[src/rtl/edge_row_cache.sv]
// Multi-row edge-weight cache in front of a row-major adjacency matrix in graph memory.
// Misses fill a whole row one element at a time; replacement is invalid-first, then round-robin.
module edge_row_cache #(
  parameter int unsigned MAX_NODES   = 16,
  parameter int unsigned INDEX_WIDTH = 4,
  parameter int unsigned VALUE_WIDTH = 8,
  parameter int unsigned MADDR_WIDTH = 16,
  parameter int unsigned MDATA_WIDTH = 8,
  parameter int unsigned CACHE_ROWS  = 2,
  parameter int unsigned ELEM_BYTES  = 1
) (
  input  logic                   clock,
  input  logic                   reset,
  input  logic [MADDR_WIDTH-1:0] base_address,
  input  logic [INDEX_WIDTH:0]   number_of_nodes,
  input  logic                   query_valid,
  output logic                   query_ready,
  input  logic [INDEX_WIDTH-1:0] from_node,
  input  logic [INDEX_WIDTH-1:0] to_node,
  output logic [MADDR_WIDTH-1:0] mem_addr,
  output logic                   mem_read_enable,
  input  logic [MDATA_WIDTH-1:0] mem_data,
  input  logic                   mem_read_ready,
  output logic                   resp_valid,
  output logic [VALUE_WIDTH-1:0] edge_value,
  output logic                   resp_hit
);

  localparam int unsigned RowW = (CACHE_ROWS > 1) ? $clog2(CACHE_ROWS) : 1;
  localparam logic [INDEX_WIDTH:0] MaxDim = (INDEX_WIDTH + 1)'(MAX_NODES);

  typedef enum logic [1:0] {StIdle, StFill, StRespond} state_e;

  state_e                 state_q;
  logic [MADDR_WIDTH-1:0] base_q;
  logic [INDEX_WIDTH:0]   dim_q;
  logic [CACHE_ROWS-1:0]  valid_q;
  logic [INDEX_WIDTH-1:0] tag_q  [CACHE_ROWS];
  logic [VALUE_WIDTH-1:0] line_q [CACHE_ROWS][MAX_NODES];
  logic [RowW-1:0]        rr_q, victim_q;
  logic [INDEX_WIDTH-1:0] row_q, col_q, to_q;
  logic                   query_ready_q, mem_read_enable_q, resp_valid_q, resp_hit_q;
  logic [MADDR_WIDTH-1:0] mem_addr_q;
  logic [VALUE_WIDTH-1:0] edge_value_q;

  logic                   hit, free, accept, in_range, last_col;
  logic [RowW-1:0]        hit_idx, free_idx, victim, rr_next;
  logic [VALUE_WIDTH-1:0] mem_val;

  function automatic logic [MADDR_WIDTH-1:0] addr_of(input logic [INDEX_WIDTH-1:0] row,
                                                     input logic [INDEX_WIDTH-1:0] col);
    logic [MADDR_WIDTH-1:0] elem;
    elem = MADDR_WIDTH'(row) * MADDR_WIDTH'(dim_q) + MADDR_WIDTH'(col);
    return base_q + elem * MADDR_WIDTH'(ELEM_BYTES);
  endfunction

  always_comb begin
    hit      = 1'b0;
    hit_idx  = '0;
    free     = 1'b0;
    free_idx = '0;
    // Descending scan so the lowest matching index wins.
    for (int i = CACHE_ROWS - 1; i >= 0; i--) begin
      if (valid_q[i] && tag_q[i] == from_node) begin
        hit     = 1'b1;
        hit_idx = RowW'(i);
      end
      if (!valid_q[i]) begin
        free     = 1'b1;
        free_idx = RowW'(i);
      end
    end
    victim   = free ? free_idx : rr_q;
    rr_next  = (rr_q == RowW'(CACHE_ROWS - 1)) ? '0 : rr_q + 1'b1;
    accept   = (state_q == StIdle) && query_valid && query_ready_q;
    in_range = ({1'b0, from_node} < dim_q) && ({1'b0, to_node} < dim_q);
    last_col = ({1'b0, col_q} == dim_q - (INDEX_WIDTH + 1)'(1));
    mem_val  = VALUE_WIDTH'(mem_data);
  end

  always_ff @(posedge clock) begin
    if (reset) begin
      state_q           <= StIdle;
      base_q            <= base_address;
      dim_q             <= (number_of_nodes > MaxDim) ? MaxDim : number_of_nodes;
      valid_q           <= '0;
      rr_q              <= '0;
      victim_q          <= '0;
      row_q             <= '0;
      col_q             <= '0;
      to_q              <= '0;
      query_ready_q     <= 1'b0;
      mem_read_enable_q <= 1'b0;
      mem_addr_q        <= '0;
      resp_valid_q      <= 1'b0;
      edge_value_q      <= '0;
      resp_hit_q        <= 1'b0;
    end else begin
      resp_valid_q <= 1'b0;
      unique case (state_q)
        StIdle: begin
          query_ready_q <= 1'b1;
          if (accept) begin
            query_ready_q <= 1'b0;
            row_q         <= from_node;
            to_q          <= to_node;
            if (!in_range) begin
              edge_value_q <= '1;
              resp_hit_q   <= 1'b0;
              resp_valid_q <= 1'b1;
              state_q      <= StRespond;
            end else if (hit) begin
              edge_value_q <= line_q[hit_idx][to_node];
              resp_hit_q   <= 1'b1;
              resp_valid_q <= 1'b1;
              state_q      <= StRespond;
            end else begin
              valid_q[victim]   <= 1'b0;
              victim_q          <= victim;
              if (!free) rr_q   <= rr_next;
              col_q             <= '0;
              mem_read_enable_q <= 1'b1;
              mem_addr_q        <= addr_of(from_node, '0);
              state_q           <= StFill;
            end
          end
        end
        StFill: begin
          if (mem_read_ready) begin
            if (last_col) begin
              valid_q[victim_q] <= 1'b1;
              tag_q[victim_q]   <= row_q;
              mem_read_enable_q <= 1'b0;
              // The requested entry may be the one arriving this very cycle.
              edge_value_q      <= (to_q == col_q) ? mem_val : line_q[victim_q][to_q];
              resp_hit_q        <= 1'b0;
              resp_valid_q      <= 1'b1;
              state_q           <= StRespond;
            end else begin
              col_q      <= col_q + 1'b1;
              mem_addr_q <= addr_of(row_q, col_q + 1'b1);
            end
          end
        end
        StRespond: begin
          query_ready_q <= 1'b1;
          state_q       <= StIdle;
        end
        default: state_q <= StIdle;
      endcase
    end
  end

  always_ff @(posedge clock) begin
    if (!reset && state_q == StFill && mem_read_ready) begin
      line_q[victim_q][col_q] <= mem_val;
    end
  end

  assign query_ready     = query_ready_q;
  assign mem_read_enable = mem_read_enable_q;
  assign mem_addr        = mem_addr_q;
  assign resp_valid      = resp_valid_q;
  assign edge_value      = edge_value_q;
  assign resp_hit        = resp_hit_q;

endmodule

[config.mk]
export PLATFORM = asap7
export DESIGN_NAME = edge_row_cache
export DESIGN_NICKNAME = d
export VERILOG_FILES = /design/src/rtl/edge_row_cache.sv
export SDC_FILE = /design/constraint.sdc
export NUM_CORES = 1
export LEC_CHECK = 0
export ABC_AREA = 1
export BUFFER_PORTS_ARGS = -buffer_cell BUFx2_ASAP7_75t_R
export CAP_MARGIN = 20
export CORE_MARGIN = 2.5
export CORE_UTILIZATION = 37
export CORNER = TC
export DETAILED_ROUTE_END_ITERATION = 10
export PLACE_DENSITY_LB_ADDON = 0.15
export SLEW_MARGIN = 20
export SYNTH_ARGS = -nofsm -noshare
export SYNTH_HDL_FRONTEND = slang
export SYNTH_SLANG_ARGS = --single-unit
[constraint.sdc]
# times in ps, capacitances in fF
create_clock -name clock -period 834 [get_ports clock]
set_input_delay 83.4 -clock clock [delete_from_list [all_inputs] [get_ports clock]]
set_output_delay 83.4 -clock clock [all_outputs]
set_load 2 [all_outputs]
==> results.json, run 1 <==
{
  "grt_max_degree": 93,
  "power_switching_share_pct": 30.6,
  "clkTransAtPathRegs_ps": 18,
  "cts_buffer_depth": 3,
  "drv_cap": 0,
  "slew_headroom_pct": 17.9,
  "antenna_left": 0,
  "whs_endpoint": "base_q[4]",
  "p_per_area_nw_per_um2": 3780,
  "ioPinCount": 69,
  "wire_per_inst_um": 2.96,
  "dieHeight_um": 34.4,
  "grt_pass1_wl_um": 12800,
  "grt_overflow": 0,
  "crit_required_ps": 911,
  "synth_compound_gate_area_share_pct": 34.4,
  "via_count": 23573,
  "dieArea_sq_um": 1190,
  "utilization_pct": 38.7,
  "fin_area_sq_um": 332,
  "drt-total-wl_um": 8870,
  "ys_warn_count": 1,
  "reg2reg_depth": 19,
  "drc": 0,
  "tightest_slew_ps": 263,
  "irDropWorstVdd_uv": 1670,
  "cts_buffers": 22,
  "insertion_delay_ps": 96,
  "clock-root-buffer": "BUFx8",
  "syn_to_final_growth_pct": 3.42,
  "yosysSeqAreaShare_pct": 30.2,
  "seqCellArea_sq_um": 96.9,
  "grt_usage_pct": 8.66,
  "power.switching_w": 0.000384,
  "htree_levels": 1,
  "vias_per_cell": 7.86,
  "p_clk_share_pct": 33.7,
  "crit_path_end_kind": "flop",
  "worstSetupPathType": "reg -> reg",
  "fin_cells": 3001,
  "gp_congestion": 0.579,
  "synth_area_sq_um": 321,
  "whs_path_depth": 2,
  "synth_comb_area_leader": "compound AO/OA/AOI/OAI gates",
  "dp_cells": 2960,
  "status": "complete, no violations",
  "tritoncts": "built",
  "wl_m2_um": 3680,
  "finClkSkew_ps": 10.5,
  "final_nets": 2781,
  "synthXorXnorAreaFrac_pct": 2.70,
  "dr_wl_m4_um": 742,
  "synth_fa_ha_area_share_pct": 1.63,
  "synth-main-ff-cell": "DFFHQNx1",
  "crit_arrival_ps": 771,
  "synth_simple_gate_area_share_pct": 21.5,
  "slew_violations": 0,
  "io_buffers": 68,
  "cts_resized": 0,
  "rrSetupSlack_ps": 140,
  "dr.pass1.iters": 4,
  "fmax_mhz": 1440,
  "avgSynthCellArea_sq_um": 0.115,
  "layout-drive-gt1-share_pct": 19.7,
  "finalSetupViolations": 0,
  "clock-sinks": 332,
  "yosysUniqueCellTypes": 43,
  "syn_inst": 2786,
  "ys_seq_elements": 332,
  "pwr-share-seq_pct": 41.2,
  "finalCritPeriodShare_pct": 83.2,
  "die_x_um": 34.4,
  "diodes": 0,
  "p_comb_share_pct": 25.1,
  "startpoint_type": "flop",
  "r2r_start": "col_q[2]",
  "rows": 108,
  "multi_input_area_sq_um": 193,
  "pre_cts_ws_ps": 146,
  "period_minus_slack_ps": 694,
  "hp-class": "in -> reg",
  "m3_length_um": 4290,
  "fin_ws_ps": 140,
  "syn-num-nets": 2852,
  "grt_pass1_vias": 20787,
  "yosysMostFrequentCell": "AO21x1",
  "place_area_sq_um": 321,
  "synth.largest_area_cell": "DFFHQNx1",
  "grt_setup_unrepaired": "false",
  "design.core.area_sq_um": 857,
  "synthTopCellsByCount": "AO21x1, NOR2x1, DFFHQNx1, INVx1, NAND2x1",
  "timing.setup.tns_ps": 0,
  "synth_top_area_share_pct": 30.2,
  "async_flop_share_pct": 0,
  "synth_area_leaders": "DFFHQNx1, AO21x1, NOR2x1",
  "final.fill_count": 4301,
  "place_hpwl_um": 5940,
  "hold_viol_final": 0,
  "cts-hold-fix-buffers": 0,
  "cts_setup_buffers": 0,
  "p_int_w": 0.000870,
  "start_util_pct": 37.5,
  "drt_iter0_drc": 433,
  "path_max_fanout": 12,
  "min-delay-start": "base_address[4]",
  "leakage_nw": 309,
  "r2r_end": "mem_addr[14]"
}
stage by stage:
step                      total power (W)  hold slack, ps
final                             0.00125            6.19
after floorplan                  0.000799            64.4
after detailed placement         0.000845            66.5
after CTS                         0.00126            1.11
after global placement           0.000844            66.4
after global routing              0.00129            1.71
cells in the final DEF, fill, tap and decap left out, types with 43 or more instances in the layout:
cell,instances
AO21x1,486
NOR2x1,338
DFFHQNx1,329
INVx1,308
NAND2x1,278
OA21x2,245
AOI21x1,169
OAI21x1,143
BUFx2,69
AND2x2,50
XOR2x2,43
how the worst max path moves through the flow:
| stage | cells after the start | end | slack [ps] | start |
|---|---|---|---|---|
| 3_5_place_dp | 19 | mem_addr[15] | 146 | col_q[2] |
| 5_1_grt | 19 | mem_addr[14] | 112 | col_q[2] |
| 3_3_place_gp | 19 | mem_addr[15] | 161 | col_q[2] |
| 6_report | 19 | mem_addr[14] | 140 | col_q[2] |
| 4_1_cts | 19 | mem_addr[14] | 147 | col_q[2] |
| 2_1_floorplan | 21 | mem_addr[15] | 208 | col_q[2] |
layer usage:
layer,GRT usage (%),share of wire (%),up-vias
M3,17.9,48,1220
M7,0,0,-
M2,21.0,42,13362
M6,0,0,0
M5,1.01,1.7,0
M4,1.73,8.4,97
M1,-,-,8894
cell type report:
class,count,share of cell area (%)
Multi-Input combinational cell,1930,58.3
Sequential cell,332,29.2
Inverter,322,4.34
Clock buffer,35,2.83
Timing Repair Buffer,107,2.81
Tap cell,271,2.38
Clock inverter,4,0.171
critical path, cell delays in order (launching register included):
cell,delay (ps)
DFFHQNx1,81
INVx1,56
NAND2x1,31
XOR2x2,31
INVx1,19
FAx1,50
INVx1,18
FAx1,72
FAx1,74
INVx1,28
FAx1,32
OA21x2,34
OAI21x1,20
AOI21x1,14
AOI21x1,19
NAND2x1,13
AOI21x1,25
NAND2x1,15
XOR2x2,29
AOI21x1,12
sequential cells by signal, indices dropped and copies added (netlist names), 2 cells and up, named ones only:
name / cells
to_q: 4
state_q: 2
row_q: 4
edge_value: 8
mem_addr: 16
valid_q: 2
tag_q: 8
dim_q: 5
col_q: 4
base_q: 16
line_q: 256
power by group through the flow:
stage                     clock network, W  logic [W]  registers (W)
final                             0.000423   0.000315       0.000517
after detailed placement                 0   0.000313       0.000533
after floorplan                          0   0.000276       0.000524
after global routing              0.000441   0.000329       0.000517
after CTS                         0.000428   0.000313       0.000518
after global placement                   0   0.000312       0.000533
logic make-up after synthesis:
logic type,count (synthesis)
AO/OA/AOI/OAI,1090
XOR/XNOR,54
adder cells (fa/ha/maj),26
buffers and inverters,524
flip-flops,332
AND/OR/NAND/NOR,760
Power figures use the tool's default switching activity.
==> run 2: changes to the inputs <==
- clock period: 834 -> 700 ps (I/O delays scaled with it)
==> results.json, run 2 (synthesized netlist as in run 1, its figures left out) <==
{
  "status": "complete, no violations",
  "gp_congestion": 0.577,
  "grt_max_degree": 109,
  "dieArea_sq_um": 1190,
  "finalCritPeriodShare_pct": 90.9,
  "final_nets": 2806,
  "dr.pass1.iters": 4,
  "io_buffers": 68,
  "insertion_delay_ps": 97,
  "dieHeight_um": 34.4,
  "leakage_nw": 309,
  "cts_resized": 0,
  "fmax_mhz": 1570,
  "layout_commonest_cell": "AO21x1",
  "grt_pass1_vias": 20656,
  "hp-class": "in -> reg",
  "vias_per_cell": 7.79,
  "grt_overflow": 0,
  "p_per_area_nw_per_um2": 4440,
  "antenna_left": 0,
  "hold_viol_final": 0,
  "path_max_fanout": 6,
  "cts_buffers": 22,
  "hold_slack_ps": 10.9,
  "via_count": 23566,
  "crit_arrival_ps": 715,
  "irDropWorstVdd_uv": 2010,
  "grt_usage_pct": 8.66,
  "tightest_slew_ps": 232,
  "startpoint_type": "flop",
  "grt_setup_unrepaired": "false",
  "drt_iter0_drc": 377,
  "slew_violations": 0,
  "worstSetupPathType": "reg -> reg",
  "slew_headroom_pct": 27.4,
  "cts_buffer_depth": 3,
  "regMostFlops": "line_q",
  "rrSetupSlack_ps": 64,
  "timing.setup.tns_ps": 0,
  "tritoncts": "built",
  "diodes": 0,
  "drv_cap": 0,
  "crit_required_ps": 779,
  "largest_register_ffs": 256,
  "place_hpwl_um": 5890,
  "finClkSkew_ps": 9.13,
  "drc": 0,
  "rows": 108,
  "die_x_um": 34.4,
  "grt_pass1_wl_um": 12800,
  "finalSetupViolations": 0,
  "clkTransAtPathRegs_ps": 18,
  "htree_levels": 1,
  "layout-drive-gt1-share_pct": 20.4,
  "clock-sinks": 332,
  "ioPinCount": 69,
  "crit_path_end_kind": "flop",
  "start_util_pct": 37.5,
  "wire_per_inst_um": 2.93,
  "most-common-layout-cells": "AO21x1, NOR2x1, DFFHQNx1",
  "period_minus_slack_ps": 636,
  "syn_to_final_growth_pct": 3.74,
  "clock-root-buffer": "BUFx8",
  "design.core.area_sq_um": 857,
  "drt-total-wl_um": 8860
}
-- run 2: what timing repair did --
action                                  CTS  global route
hold buffers                             20             0
endpoints found under the setup margin    0             0
setup buffers                             0             0
hold endpoints to repair                 19             0
-- run 2: final cells by class --
class,instances,area (sq um)
clock buffer,34,8.82
clock inverter,5,0.700
fill,4387,524
inverter,322,14.4
multi-input combinational,1930,193
sequential,332,96.9
tap,271,7.90
timing repair buffer,132,10.8
-- run 2: worst paths after layout --
check / cells past startpoint / end / startpoint
max: 19 / mem_addr[14] / col_q[1]
min: 3 / base_q[5] / base_address[5]
max reg2reg: 19 / mem_addr[14] / col_q[1]
min reg2reg: 2 / mem_addr[7] / mem_addr[7]
-- run 2: power by group --
group	internal [W]	switching, W	total, W	leakage (nW)
Combinational	0.000161	0.000213	0.000374	222
Clock	0.000267	0.000222	0.000489	14.3
Sequential	0.000592	0.0000235	0.000615	72.7
-- run 2: per-layer routing --
layer | GRT usage, % | part of all wire [%] | vias to the layer above | wire (um)
M3 | 17.9 | 48 | 1151 | 4290
M1 | - | - | 8944 | -
M2 | 21.3 | 42 | 13357 | 3760
M5 | 1.06 | 1.8 | 4 | 156
M6 | 0 | 0.011 | 2 | 1
M7 | 0 | 0.023 | - | 2
M4 | 1.40 | 7.3 | 108 | 649
-- run 2: critical path, stage by stage, from the launching register on --
cell      delay (ps)
DFFHQNx1          76
NOR2x1            29
NAND2x1           14
XOR2x2            34
INVx1             16
FAx1              54
INVx1             19
FAx1              68
FAx1              67
INVx1             26
FAx1              31
OA21x2            34
OAI21x1           21
AOI21x1           14
AOI21x1           19
NAND2x1           13
AOI21x1           26
NAND2x1           15
XOR2x2            29
AOI21x1           12
-- run 2: per-stage QoR --
step	setup slack, ps	std cells	total power (W)	util [%]	cell area (sq um)
after global routing	27.2	3026	0.00152	38.9	333
after floorplan	73.8	2786	0.000952	-	321
final	63.5	3026	0.00148	38.9	333
after CTS	66.3	3026	0.00149	38.9	333
after detailed placement	61.0	2967	0.00101	37.6	322
after global placement	67.3	2967	0.00101	37.6	322
